==> config.mk <==
export PLATFORM = ihp-sg13g2
export DESIGN_NAME = bg_model_update
export DESIGN_NICKNAME = d
export VERILOG_FILES = /design/src/rtl/bg_model_update.sv
export SDC_FILE = /design/constraint.sdc
export NUM_CORES = 1
export LEC_CHECK = 0
export BUFFER_PORTS_ARGS = -buffer_cell sg13g2_buf_2
export CAP_MARGIN = 20
export CORE_AREA = 18 18 265 268
export CTS_CLUSTER_DIAMETER = 120
export DETAILED_ROUTE_END_ITERATION = 12
export DIE_AREA = 0 0 283 286
export PLACE_DENSITY = 0.69
export RECOVER_POWER = 100
export SYNTH_ARGS = -nofsm -noshare
export SYNTH_HDL_FRONTEND = slang
export SYNTH_SLANG_ARGS = --single-unit
==> constraint.sdc <==
create_clock -name i_clk -period 9.6 [get_ports i_clk]
set_clock_uncertainty 0.1 [all_clocks]
set_input_delay 1.92 -clock i_clk [delete_from_list [all_inputs] [get_ports i_clk]]
set_output_delay 1.92 -clock i_clk [all_outputs]
set_load 0.03 [all_outputs]
==> src/rtl/bg_model_update.sv <==
// Per-pixel running-Gaussian background model kept in external SRAM.
// Each accepted pixel is read, updated and written back over a fixed 6-cycle walk.
module bg_model_update #(
    parameter int H_MAX     = 640,
    parameter int V_MAX     = 480,
    parameter int PIX_W     = 10,
    parameter int ADDR_W    = 20,
    parameter int ADDR_BASE = 0,
    parameter int ALPHA     = 4,
    parameter int VAR_INIT  = 64,
    parameter int VAR_MIN   = 16,
    parameter int TH_K      = 36
) (
    input  logic              i_clk,
    input  logic              i_rst,
    input  logic              i_valid,
    output logic              o_ready,
    input  logic              i_sof,
    input  logic [PIX_W-1:0]  i_r,
    input  logic [PIX_W-1:0]  i_g,
    input  logic [PIX_W-1:0]  i_b,
    input  logic [1:0]        i_mode,
    output logic [ADDR_W-1:0] o_sram_addr,
    output logic              o_sram_rd,
    output logic              o_sram_wr,
    output logic [15:0]       o_sram_wdata,
    input  logic [15:0]       i_sram_rdata,
    output logic              o_fg,
    output logic              o_fg_valid,
    output logic [7:0]        o_gray,
    output logic              o_frame_done
);
    typedef enum logic [2:0] {S_IDLE, S_RD_MEAN, S_RD_VAR, S_CALC, S_WR_MEAN, S_WR_VAR} state_t;

    localparam int NPIX = H_MAX * V_MAX;
    localparam int PW   = (NPIX > 1) ? $clog2(NPIX) : 1;
    localparam int GW   = PIX_W + 7;
    localparam logic [PW-1:0]        PIX_LAST = PW'(NPIX - 1);
    localparam logic signed [17:0]   VMIN     = 18'(VAR_MIN);
    localparam logic signed [17:0]   VMAX     = 18'sd65535;

    state_t             state, state_nx;
    logic [PW-1:0]      pix;
    logic               init_done;
    logic [7:0]         gray_q;
    logic [1:0]         mode_q;
    logic [15:0]        mean_q, var_q, mean_new, var_new;
    logic [GW-1:0]      gsum;
    logic [7:0]         gray_c;
    logic               mem_en;
    logic [ADDR_W-1:0]  mean_addr;

    assign gsum      = GW'(38) * GW'(i_r) + GW'(75) * GW'(i_g) + GW'(15) * GW'(i_b);
    assign gray_c    = 8'(gsum >> (PIX_W - 1));
    // FREEZE only takes effect once the model holds a full frame
    assign mem_en    = !(init_done && mode_q[1]);
    assign mean_addr = ADDR_W'(ADDR_BASE) + ADDR_W'({pix, 1'b0});

    always_ff @(posedge i_clk) begin
        if (i_rst) state <= S_IDLE;
        else       state <= state_nx;
    end

    always_comb begin
        state_nx     = state;
        o_ready      = 1'b0;
        o_sram_rd    = 1'b0;
        o_sram_wr    = 1'b0;
        o_sram_addr  = '0;
        o_sram_wdata = '0;
        o_fg_valid   = 1'b0;
        case (state)
            S_IDLE: begin
                o_ready = 1'b1;
                if (i_valid) state_nx = S_RD_MEAN;
            end
            S_RD_MEAN: begin
                o_sram_rd   = mem_en;
                o_sram_addr = mean_addr;
                state_nx    = S_RD_VAR;
            end
            S_RD_VAR: begin
                o_sram_rd   = mem_en;
                o_sram_addr = mean_addr + 1'b1;
                state_nx    = S_CALC;
            end
            S_CALC: state_nx = S_WR_MEAN;
            S_WR_MEAN: begin
                o_sram_wr    = mem_en;
                o_sram_addr  = mean_addr;
                o_sram_wdata = mean_new;
                o_fg_valid   = 1'b1;
                state_nx     = S_WR_VAR;
            end
            S_WR_VAR: begin
                o_sram_wr    = mem_en;
                o_sram_addr  = mean_addr + 1'b1;
                o_sram_wdata = var_new;
                state_nx     = S_IDLE;
            end
            default: state_nx = S_IDLE;
        endcase
    end

    logic signed [8:0]  d;
    logic signed [17:0] dx, dsq, mdiff, msum, vdiff, vsum;
    logic [15:0]        d2, mean_c, var_c;
    logic [23:0]        fg_lhs, fg_rhs;
    logic               fg_c;

    always_comb begin
        d      = $signed({1'b0, gray_q}) - $signed({1'b0, mean_q[15:8]});
        dx     = {{9{d[8]}}, d};
        dsq    = dx * dx;
        d2     = dsq[15:0];
        mdiff  = $signed({2'b00, gray_q, 8'h00}) - $signed({2'b00, mean_q});
        msum   = $signed({2'b00, mean_q}) + (mdiff >>> ALPHA);
        vdiff  = $signed({2'b00, d2}) - $signed({2'b00, var_q});
        vsum   = $signed({2'b00, var_q}) + (vdiff >>> ALPHA);
        mean_c = msum[15:0];
        if (vsum < VMIN)      var_c = 16'(VAR_MIN);
        else if (vsum > VMAX) var_c = 16'hFFFF;
        else                  var_c = vsum[15:0];
        fg_lhs = {6'b0, d2, 2'b00};
        fg_rhs = 24'(var_q) * 24'(TH_K);
        fg_c   = fg_lhs > fg_rhs;
        // until a full frame has been seen the SRAM contents are meaningless
        if (!init_done) begin
            mean_c = {gray_q, 8'h00};
            var_c  = 16'(VAR_INIT);
            fg_c   = 1'b0;
        end
        if (mode_q == 2'd0) fg_c = 1'b0;
    end

    always_ff @(posedge i_clk) begin
        if (i_rst) begin
            pix          <= '0;
            init_done    <= 1'b0;
            gray_q       <= '0;
            mode_q       <= '0;
            mean_q       <= '0;
            var_q        <= '0;
            mean_new     <= '0;
            var_new      <= '0;
            o_fg         <= 1'b0;
            o_gray       <= '0;
            o_frame_done <= 1'b0;
        end else begin
            o_frame_done <= 1'b0;
            case (state)
                S_IDLE: if (i_valid) begin
                    gray_q <= gray_c;
                    mode_q <= i_mode;
                    if (i_sof) pix <= '0;
                end
                S_RD_MEAN: mean_q <= i_sram_rdata;
                S_RD_VAR:  var_q  <= i_sram_rdata;
                S_CALC: begin
                    mean_new <= mean_c;
                    var_new  <= var_c;
                    o_fg     <= fg_c;
                    o_gray   <= gray_q;
                end
                S_WR_VAR: begin
                    if (pix == PIX_LAST) begin
                        pix          <= '0;
                        init_done    <= 1'b1;
                        o_frame_done <= 1'b1;
                    end else begin
                        pix <= pix + 1'b1;
                    end
                end
                default: ;
            endcase
        end
    end
endmodule

### After elaboration in Yosys (flattened, before gate mapping)

Index checks and enable logic that the tools add are counted.
W data, S select, Z words.

* $add $sub $neg: 9
* multiply operators: 5
* $lt $le $gt $ge: 3
* equal/unequal tests: 8
* multiplexer cells: 19
* bitwise operators: 1
* reductions and logical operators: 13

Operators by type and width (number)
* $mux W16: 4
* $mux W19: 3
* $pmux W20 S2: 1
* $pmux W19 S2: 1
* $sub A16 B16 Y17: 2
* $pmux W16 S2: 1
* $gt A18 B22 Y1: 1
* $add A20 B1 Y20 const B: 1
* $mul A16 B4 Y20 const B: 1
* $add A19 B1 Y19 const B: 1
* $eq A19 B19 Y1 const B: 1
* $add A17 B13 Y18: 1
* $gt A18 B17 Y1 const B: 1
* $lt A18 B6 Y1 const B: 1
* $add A16 B17 Y17: 1
* $add A17 B14 Y17: 1
* $mul A7 B10 Y17 const A: 1
* $add A16 B13 Y16: 1
* $mul A9 B9 Y16: 1
* $mul A5 B10 Y15 const A: 1
* $pmux W3 S5: 1
* $mul A4 B10 Y14 const A: 1
* $reduce_or A2 Y1: 5
* $sub A8 B8 Y9: 1
* other kinds (14): 24

* register bits: 107
* output and inout port bits: 50

### Depth between registers and ports, before layout

Gate-level depths: netlist (run 1).

* depth after elaboration: 8
* mapped depth: 40

### Worst setup path after synthesis (run 1)

No wires, ideal clock.

* kind: input -> register
* start: input i_r[2]
* end: register gray_q[7]
* library setup time: 0.126 ns
* arrival: 5.376 ns
* data required time: 9.374 ns
* slack: 3.998 ns
* cell stages on the path: 32
* cells stage by stage: buf_1 buf_1 a21oi_1 o21ai_1 a22oi_1 o21ai_1 a21oi_1 nor3_1 o21ai_1 a221oi_1 buf_1 nand2_1 a21oi_1 a21oi_1 a221oi_1 and3_1 buf_1 or2_1 buf_1 and2_1 a21o_1 mux2_1 buf_1 xnor2_1 xnor2_1 nand3_1 a21oi_1 o21ai_1 nand3_1 a21oi_1 or3_1 a21oi_1

* longest elaborated chain between the ends: 3

Ends and longest elaborated chain
* start, declared: line 19 `input logic [PIX_W-1:0] i_r,`
* $mul A5 B10 Y15: line 53 `assign gsum = GW'(38) * GW'(i_r) + GW'(75) * GW'(i_g) + GW'(15) * GW'(i_b);`
* $add A16 B17 Y17: line 53
* $add A17 B14 Y17: line 53
* end signal, assigned: line 153 `gray_q <= gray_c;`
* end, declared: line 45 `logic [7:0] gray_q;`

Every way passes these cells.
A chain may end at the register's enable or synchronous reset.

### Final worst setup path (run 1)

* start: register gray_q[1]
* end: register var_new[3]

* longest elaborated chain between the ends: 8
* elaborated cells on any way between the ends: 9

Ends and longest elaborated chain
* $sub A8 B8 Y9 *: line 112 `d = $signed({1'b0, gray_q}) - $signed({1'b0, mean_q[15:8]});`
* $mul A9 B9 Y16 *: line 114 `dsq = dx * dx;`
* $sub A16 B16 Y17 *: line 118 `vdiff = $signed({2'b00, d2}) - $signed({2'b00, var_q});`
* $add A17 B13 Y18 *: line 119 `vsum = $signed({2'b00, var_q}) + (vdiff >>> ALPHA);`
* $gt A18 B17 Y1: line 122 `else if (vsum > VMAX) var_c = 16'hFFFF;`
* $mux W16: line 122
* $mux W16 *: line 121 `if (vsum < VMIN) var_c = 16'(VAR_MIN);`
* $mux W16 *: line 128 `if (!init_done) begin`
* end signal, assigned: line 161 `var_new <= var_c;`
* end, declared: line 47 `logic [15:0] mean_q, var_q, mean_new, var_new;`

Every way passes the cells marked *; elsewhere a longest branch is shown, timed or not.

==> out/summary.txt, run 1 <==
Detail Route Antenna Nets: 0
Final Hold Viols: 0
DRC Markers: 0
Startpoint class of the critical path: flop
Unrepaired setup endpoints after global routing: false
# IOs: 102
Finished Layout Cells: 2810
Setup bufs post-CTS: 0
DP Cell Count: 2788
Final slew viol count: 0
Commonest cells after routing, fill and taps aside: 302 x nand2_1, 280 x nor2_1, 264 x a21oi_1
Sequential share of the synthesized area: 16.7%
CTS Root Cell: buf_8
Core Area: 60600 um2
Period utilisation layout: 65.8%
TAP cells: 0
Area of the multi-input gates: 22600 um2
Final worst slack: 3.28 ns
Global route overflow: 0
Failing checks: max-fanout violations
Wire length per cell: 24.1 um
Setup TNS: 0 ns
Cell Rows: 65
Reg area: 5240 um2
CTS tree: built
Worst-Skew Late Latency: 0.30 ns
First-pass detailed-route iteration total: 5
HP Class: reg -> reg
P&R area growth vs syn: 1.65%
Post-DR vias/cell: 6.57
Chip Width: 283 um
ANT cells: 0
Cells after Synth: 2751
Via count: 18500
Layout cell share with drive strength beyond 1: 3.17%
Crit path required time: 9.68 ns
Mapped cell area: 31400 um2
H-tree depth: 4
Total track usage: 10.6%
Max clock buf depth: 2
Number of global-route vias before repair: 17400
Hold path depth: 2
# hold bufs at CTS: 0
HPWL Detailed: 56.1 mm
Status: finished with violations
CP endpoint kind: flop
Worst slew pin tran: 0.623 ns
Post-Route WL: 67.7 mm
Largest net degree at the start of global routing: 17
Number of clock sinks: 107
Final Net Count: 2859
Post-synth cell types: 39
Initial Utilization: 51.9%
Initial antenna violation count: 0
Clock-pin slew on the worst setup and hold paths: 0.03 ns
CP Data Arrival Time: 6.40 ns
Die Y: 286 um
Initial DRC count: 1397
Reg2Reg Depth: 31
Final setup vio count: 0
Synthesis-stage register bit count: 107
Crit path top cell by count: xnor2_1
First-pass GRT wire length: 107 mm
Max cap viols: 0
Most common cell after layout, fill and taps aside: nand2_1
Slew headroom: 75.1%
Mean Syn Cell Area: 11.4 um2
RePlAce Congestion: 0.523
Num CTS Buffers: 17
Peak Freq: 0.158 GHz
Post_cts resized: 0
PortBufs: 101
Minimum clock period: 6.32 ns
Worst Setup Path Type: reg -> reg
YS warnings: 1
Crit Path Max Fanout: 8
Placement Setup Slack: 3.48 ns
Slowest stage delay, CP: 0.47 ns
Slowest cell on crit path: a221oi_1
Fill cells: 3735
Die area: 80900 um2
Max-fanout violation count: 1
Synth Flop Type: dfrbpq_1
-- cells in the mapped netlist, types with 4 or more instances --
master / number / share of area, %
inv_1: 99 / 1.7
or4_1: 4 / 0.18
nand3b_1: 16 / 0.65
nand4_1: 23 / 0.80
dfrbpq_1: 107 / 17
mux2_1: 47 / 2.7
and2_1: 94 / 2.7
nand2_1: 302 / 7.0
nor2b_1: 38 / 1.1
nand2b_1: 54 / 1.6
nor4_2: 5 / 0.35
a21o_1: 67 / 2.7
o21ai_1: 246 / 7.1
a22oi_1: 71 / 2.4
nor3_2: 4 / 0.21
or3_1: 20 / 0.81
and3_1: 19 / 0.77
buf_4: 38 / 1.8
xnor2_1: 256 / 12
buf_2: 50 / 1.4
xor2_1: 93 / 4.3
nand3_1: 71 / 2.0
a21oi_2: 8 / 0.37
a221oi_1: 73 / 3.4
nor4_1: 17 / 0.59
a21oi_1: 264 / 7.6
or2_1: 40 / 1.2
nor2_2: 4 / 0.14
nor2_1: 280 / 6.5
buf_8: 14 / 1.1
nor3_1: 84 / 2.4
buf_1: 231 / 5.3
-- area by class of cell --
type	count	area share, %
tie	107	2.43
timing repair buffer	264	6.27
sequential	107	16.4
clock inverter	5	0.0851
inverter	100	1.71
clock buffer	17	2.34
multi-input combinational	2210	70.8
-- worst paths after layout --
kind / startpoint / to / slack, ns
worst max-delay path: gray_q[1]$_SDFFE_PP0P_ / var_new[3]$_SDFFE_PP0P_ / 3.28
worst min-delay path: mode_q[0]$_SDFFE_PP0P_ / mode_q[0]$_SDFFE_PP0P_ / 0.20
worst max register to register: gray_q[1]$_SDFFE_PP0P_ / var_new[3]$_SDFFE_PP0P_ / 3.28
worst min register to register: mode_q[0]$_SDFFE_PP0P_ / mode_q[0]$_SDFFE_PP0P_ / 0.20
-- layer usage --
layer   vias to the layer above  wire [um]  track usage, %
Metal5                        -        531           0.245
Metal1                     9323          -               -
Metal4                       20       4350           0.608
Metal2                     8410      34300            26.9
Metal3                      711      28500            16.0
-- worst max-delay path: cells and delay by family, from the launching register on --
family,cells,cell delay [ns]
and+or+nand+nor,6,1.22
AOI/OAI and AO/OA,13,2.33
DFF,1,0.21
buffers and inverters,5,0.93
muxes,1,0.26
xor gates and xnor gates,6,1.13
-- flip-flops by register name (all words and copies together), names as in the netlist --
name / count
mean_q: 16
mode_q: 2
o_gray: 8
var_new: 16
var_q: 16
mean_new: 16
pix: 19
state: 3
gray_q: 8
init_done: 1
o_frame_done: 1
o_fg: 1
-- logic make-up after synthesis --
kind of cell | share of synthesized area [%]
multiplexers | 3.08
buffers and inverters | 11.3
AO/OA/AOI/OAI | 23.6
other | 0.0231
XOR/XNOR | 16.1
AND/OR/NAND/NOR | 29.2
flip-flops | 16.7
-- per-stage QoR --
stage / util, % / area (um2) / hold WS [ns]
2_1_floorplan: - / 32200 / 0.174
3_5_place_dp: 51.6 / 31300 / 0.194
4_1_cts: 52.9 / 32100 / 0.203
6_report: 52.7 / 32000 / 0.203
3_3_place_gp: 51.6 / 31300 / 0.188
5_1_grt: 52.7 / 32000 / 0.221
Power of run 1 is not shown: default switching activity piles up to over one toggle a cycle in this logic, so the estimate is an artifact.
==> run 2, diff against run 1 <==
==> constraint.sdc (replaced) <==
create_clock -name i_clk -period 6.3 [get_ports i_clk]
set_clock_uncertainty 0.1 [all_clocks]
set_input_delay 1.26 -clock i_clk [delete_from_list [all_inputs] [get_ports i_clk]]
set_output_delay 1.26 -clock i_clk [all_outputs]
set_load 0.03 [all_outputs]
==> out/summary.txt, run 2 (synthesis results as in run 1) <==
Peak Freq: 0.171 GHz (+8.2%)
CTS Root Cell: buf_8
First-pass detailed-route iteration total: 5 (unchanged)
Slowest cell on crit path: a221oi_1
Worst-Skew Late Latency: 0.30 ns (about the same)
Clock-pin slew on the worst setup and hold paths: 0.03 ns (about the same)
Cell Rows: 65 (unchanged)
Max clock buf depth: 2 (unchanged)
Startpoint class of the critical path: flop
Post-Route WL: 66.6 mm (-1.6%)
Final Net Count: 2877 (+0.63%)
Initial antenna violation count: 0 (unchanged)
Slew headroom: 78.8% (+3.7 points)
Number of global-route vias before repair: 17300 (-0.21%)
Worst Setup Path Type: reg -> reg
Number of clock sinks: 107 (unchanged)
Chip Width: 283 um (unchanged)
CP Buf/Inv Count: 2 (-3)
Final Hold Viols: 0 (unchanged)
Global route overflow: 0 (unchanged)
Fill cells: 3683 (-1.4%)
TAP cells: 0 (unchanged)
Status: finished with violations
Final slew viol count: 0 (unchanged)
H-tree depth: 4 (unchanged)
Max reg flops: 19 (unchanged)
CP endpoint kind: flop
Most common cell after layout, fill and taps aside: nand2_1
Final setup vio count: 0 (unchanged)
Period utilisation layout: 92.7% (+27 points)
Biggest register: pix
Failing checks: max-fanout violations
P&R area growth vs syn: 2.18%
Total track usage: 10.5% (-0.18 points)
Crit Path Max Fanout: 8 (unchanged)
Reg area: 5240 um2 (unchanged)
First-pass GRT wire length: 105 mm (-1.5%)
Initial DRC count: 1219 (-13%)
Minimum clock period: 5.84 ns (-0.478 ns)
ANT cells: 0 (unchanged)
Crit path required time: 6.38 ns (-3.30 ns)
Max cap viols: 0 (unchanged)
Commonest cells after routing, fill and taps aside: 302 x nand2_1, 278 x nor2_1, 261 x a21oi_1
RePlAce Congestion: 0.547 (+4.7%)
Crit path top cell by count: a221oi_1
Wire length per cell: 23.6 um (-2.3%)
# hold bufs at CTS: 0 (unchanged)
Post-DR vias/cell: 6.49 (-1.3%)
# IOs: 102 (unchanged)
Layout cell share with drive strength beyond 1: 3.47% (+0.30 points)
Via count: 18300 (-0.64%)
Top delay family on crit path: simple AND/OR/NAND/NOR gates
Max-fanout violation count: 1 (unchanged)
Slowest stage delay, CP: 0.43 ns (-0.04 ns)
HPWL Detailed: 55.7 mm (-0.68%)
Worst slew pin tran: 0.531 ns (-0.0924 ns)
DRC Markers: 0 (unchanged)
Setup TNS: 0 ns (unchanged)
Num CTS Buffers: 17 (unchanged)
Die area: 80900 um2 (unchanged)
CP Data Arrival Time: 5.92 ns (-0.48 ns)
PortBufs: 101 (unchanged)
CTS tree: built
Die Y: 286 um (unchanged)
Initial Utilization: 51.9% (unchanged)
HP Class: reg -> reg
Core Area: 60600 um2 (unchanged)
Detail Route Antenna Nets: 0 (unchanged)
Area of the multi-input gates: 22700 um2 (+0.14%)
Unrepaired setup endpoints after global routing: false
Largest net degree at the start of global routing: 17 (unchanged)
[run 2: changes by cell type in the layout (fill, tap and decap cells not counted), sizes merged]
cell	previous run	this run
buf	281	299
[run 2: through the flow]
stage | instances | setup slack (ns) | area (um2) | hold slack (ns) | utilization [%]
final | 2828 | 0.461 | 32100 | 0.202 | 53.0
after global placement | 2796 | 0.671 | 31400 | 0.190 | 51.7
after global routing | 2828 | 0.0206 | 32100 | 0.215 | 53.0
after floorplan | 2857 | 1.36 | 32200 | 0.174 | -
after CTS | 2818 | 0.337 | 32100 | 0.208 | 53.0
after detailed placement | 2796 | 0.367 | 31400 | 0.193 | 51.7
[run 2: routing by layer]
metal / wire length [um] / part of all wire [%] / GRT usage (%) / vias to the layer above
Metal1: - / - / - / 9354
Metal2: 33700 / 51 / 26.1 / 8338
Metal3: 28900 / 43 / 16.4 / 649
Metal4: 3950 / 5.9 / 0.425 / 5
Metal5: 61 / 0.092 / 0 / -
[run 2: tightest hold or removal path, cell delays in order, from the launching register on]
cell,delay (ns)
dfrbpq_1,0.17
nand2_1,0.03
a21oi_1,0.06
[run 2: final timing paths]
| kind | slack (ns) | end | cells past startpoint | startpoint |
|---|---|---|---|---|
| worst max-delay path | 0.46 | var_new[1]$_SDFFE_PP0P_ | 28 | gray_q[2]$_SDFFE_PP0P_ |
| worst min-delay path | 0.20 | o_gray[0]$_SDFFE_PP0P_ | 2 | o_gray[0]$_SDFFE_PP0P_ |
| worst max register to register | 0.46 | var_new[1]$_SDFFE_PP0P_ | 28 | gray_q[2]$_SDFFE_PP0P_ |
| worst min register to register | 0.20 | o_gray[0]$_SDFFE_PP0P_ | 2 | o_gray[0]$_SDFFE_PP0P_ |
[run 2: layout make-up]
class | count | area share [%]
Clock buffer | 17 | 2.33
Sequential cell | 107 | 16.3
Timing Repair Buffer | 282 | 6.66
Inverter | 100 | 1.70
Multi-Input combinational cell | 2210 | 70.5
Tie cell | 107 | 2.42
Clock inverter | 5 | 0.0847
[run 2: repair_timing]
item / in CTS / in global routing
gates resized for setup: 0 / 6
setup buffers: 0 / 10
setup endpoints to repair: 0 / 9
Power of run 2 is left out for the same reason.
==> run 3, diff against run 2 <==
--- a/config.mk
+++ b/config.mk
@@ -7,11 +7,11 @@
 export LEC_CHECK = 0
 export BUFFER_PORTS_ARGS = -buffer_cell sg13g2_buf_2
 export CAP_MARGIN = 20
-export CORE_AREA = 18 18 265 268
+export CORE_AREA = 20 20 357 360
 export CTS_CLUSTER_DIAMETER = 120
 export DETAILED_ROUTE_END_ITERATION = 12
-export DIE_AREA = 0 0 283 286
-export PLACE_DENSITY = 0.69
+export DIE_AREA = 0 0 377 380
+export PLACE_DENSITY = 0.43
 export RECOVER_POWER = 100
 export SYNTH_ARGS = -nofsm -noshare
 export SYNTH_HDL_FRONTEND = slang
==> out/summary.txt, run 3 (synthesis results as in run 1) <==
Placement Setup Slack: 0.348 ns (-0.0191 ns)
CTS tree: built
RePlAce Congestion: 0.499 (-8.8%)
Initial antenna violation count: 0 (unchanged)
Slew headroom: 79.2% (+0.42 points)
Startpoint class of the critical path: flop
Max cap viols: 0 (unchanged)
Biggest register: pix
Global route overflow: 0 (unchanged)
Die Y: 380 um (+33%)
Layout cell share with drive strength beyond 1: 3.60% (+0.14 points)
Setup TNS: 0 ns (unchanged)
Final setup vio count: 0 (unchanged)
Detail Route Antenna Nets: 0 (unchanged)
H-tree depth: 4 (unchanged)
Metal4 WL: 2.03 mm (-49%)
Minimum clock period: 5.80 ns (-0.0422 ns)
CP Buf/Inv Count: 2 (unchanged)
Core Area: 113000 um2 (+87%)
Register-to-register setup slack: 0.50 ns (+0.04 ns)
Number of clock sinks: 107 (unchanged)
Cell Rows: 89 (+37%)
Largest net degree at the start of global routing: 17 (unchanged)
CP endpoint kind: flop
CTS Root Cell: buf_16
Most common cell after layout, fill and taps aside: nand2_1
Period utilisation layout: 92.0% (-0.67 points)
Final Net Count: 2881 (+0.14%)
Final worst slack: 0.504 ns (+0.0422 ns)
First-pass GRT wire length: 118 mm (+13%)
Worst R2R Start: gray_q[4]$_SDFFE_PP0P_
ANT cells: 0 (unchanged)
# IOs: 102 (unchanged)
Unrepaired setup endpoints after global routing: false
TAP cells: 0 (unchanged)
Finished Core Util: 28.5% (-25 points)
Max reg flops: 19 (unchanged)
Slowest cell on crit path: a221oi_1
Final Hold Viols: 0 (unchanged)
Commonest cells after routing, fill and taps aside: 302 x nand2_1, 278 x nor2_1, 262 x a21oi_1
Initial DRC count: 858 (-30%)
Max-fanout violation count: 1 (unchanged)
Peak Freq: 0.173 GHz (+0.73%)
Metal3 WL post-DR: 33.6 mm (+16%)
DRC Markers: 0 (unchanged)
Initial Utilization: 27.8% (-24 points)
Worst reg2reg path endpoint: var_new[3]$_SDFFE_PP0P_
Clock-pin slew on the worst setup and hold paths: 0.03 ns (about the same)
Crit path required time: 6.31 ns (-0.07 ns)
HP Class: reg -> reg
CP Data Arrival Time: 5.81 ns (-0.11 ns)
End of the critical path: var_new[3]$_SDFFE_PP0P_
First-pass detailed-route iteration total: 4 (-1)
Post-Route WL: 76.7 mm (+15%)
Via count: 18000 (-1.9%)
Num CTS Buffers: 17 (unchanged)
Slowest stage delay, CP: 0.31 ns (-0.12 ns)
Number of global-route vias before repair: 17900 (+3.3%)
P&R area growth vs syn: 2.43%
Total track usage: 6.80% (-3.7 points)
Beginning of the critical path: gray_q[4]$_SDFFE_PP0P_
Crit Path Max Fanout: 8 (unchanged)
Top delay family on crit path: compound AO/OA/AOI/OAI gates
Final slew viol count: 0 (unchanged)
PortBufs: 101 (unchanged)
Reg2Reg Depth: 28 (unchanged)
Status: finished with violations
Wire length per cell: 27.1 um (+15%)
Worst Setup Path Type: reg -> reg
Die area: 143000 um2 (+77%)
HPWL Detailed: 64.6 mm (+16%)
Post-DR vias/cell: 6.36 (-2.0%)
Worst-Skew Late Latency: 0.23 ns (-0.07 ns)
Metal2 WL: 41.0 mm (+22%)
Worst slew pin tran: 0.520 ns (-0.0105 ns)
Max clock buf depth: 2 (unchanged)
CP Depth: 28 (unchanged)
Failing checks: max-fanout violations
Chip Width: 377 um (+33%)
[run 3: changes by cell type in the layout (fill, tap and decap cells not counted)]
| cell | previous run | this run |
|---|---|---|
| a21oi_1 | 261 | 262 |
| nor4_2 | 4 | 5 |
| a21oi_2 | 11 | 10 |
| nor4_1 | 18 | 17 |
| buf_2 | 51 | 54 |
| buf_16 | 16 | 17 |
[run 3: timing repair]
action / 4_1_cts / 5_1_grt
setup endpoints to repair: 0 / 7
setup buffers: 0 / 10
hold buffers: 0 / 0
gates resized for setup: 0 / 4
[run 3: area by class of cell]
| type | count | area [um2] |
|---|---|---|
| tie | 107 | 777 |
| clock buffer | 17 | 771 |
| inverter | 100 | 546 |
| timing repair buffer | 286 | 2190 |
| fill | 7987 | 81000 |
| clock inverter | 5 | 27.2 |
| sequential | 107 | 5240 |
| multi-input combinational | 2210 | 22700 |
[run 3: worst min-delay path by stage]
| stage | start | to | slack, ns | cells after the start |
|---|---|---|---|---|
| after floorplan | var_new[15]$_SDFFE_PP0P_ | var_new[15]$_SDFFE_PP0P_ | 0.17 | 2 |
| after global placement | var_new[15]$_SDFFE_PP0P_ | var_new[15]$_SDFFE_PP0P_ | 0.19 | 2 |
| after detailed placement | var_new[15]$_SDFFE_PP0P_ | var_new[15]$_SDFFE_PP0P_ | 0.19 | 2 |
| after CTS | mode_q[0]$_SDFFE_PP0P_ | mode_q[0]$_SDFFE_PP0P_ | 0.20 | 2 |
| after global routing | mode_q[0]$_SDFFE_PP0P_ | mode_q[0]$_SDFFE_PP0P_ | 0.22 | 2 |
| final | mean_new[9]$_SDFFE_PP0P_ | mean_new[9]$_SDFFE_PP0P_ | 0.20 | 2 |
[run 3: routing by layer]
metal / GRT usage, % / share of wire [%] / vias up
Metal1: - / - / 9351
Metal2: 16.8 / 54 / 8279
Metal3: 10.9 / 44 / 367
Metal4: 0.0945 / 2.6 / 3
Metal5: 0 / 0.013 / -
[run 3: worst min-delay path: stages, from the launching register on]
cell	delay, ns
dfrbpq_1	0.18
nand2_1	0.03
a21oi_1	0.05
[run 3: stage by stage]
step | hold WS, ns | instance area, um2 | cells
4_1_cts | 0.203 | 32200 | 2822
3_5_place_dp | 0.188 | 31400 | 2800
2_1_floorplan | 0.174 | 32200 | 2857
5_1_grt | 0.217 | 32200 | 2832
6_report | 0.201 | 32200 | 2832
3_3_place_gp | 0.195 | 31400 | 2800
Power of run 3 is left out for the same reason.
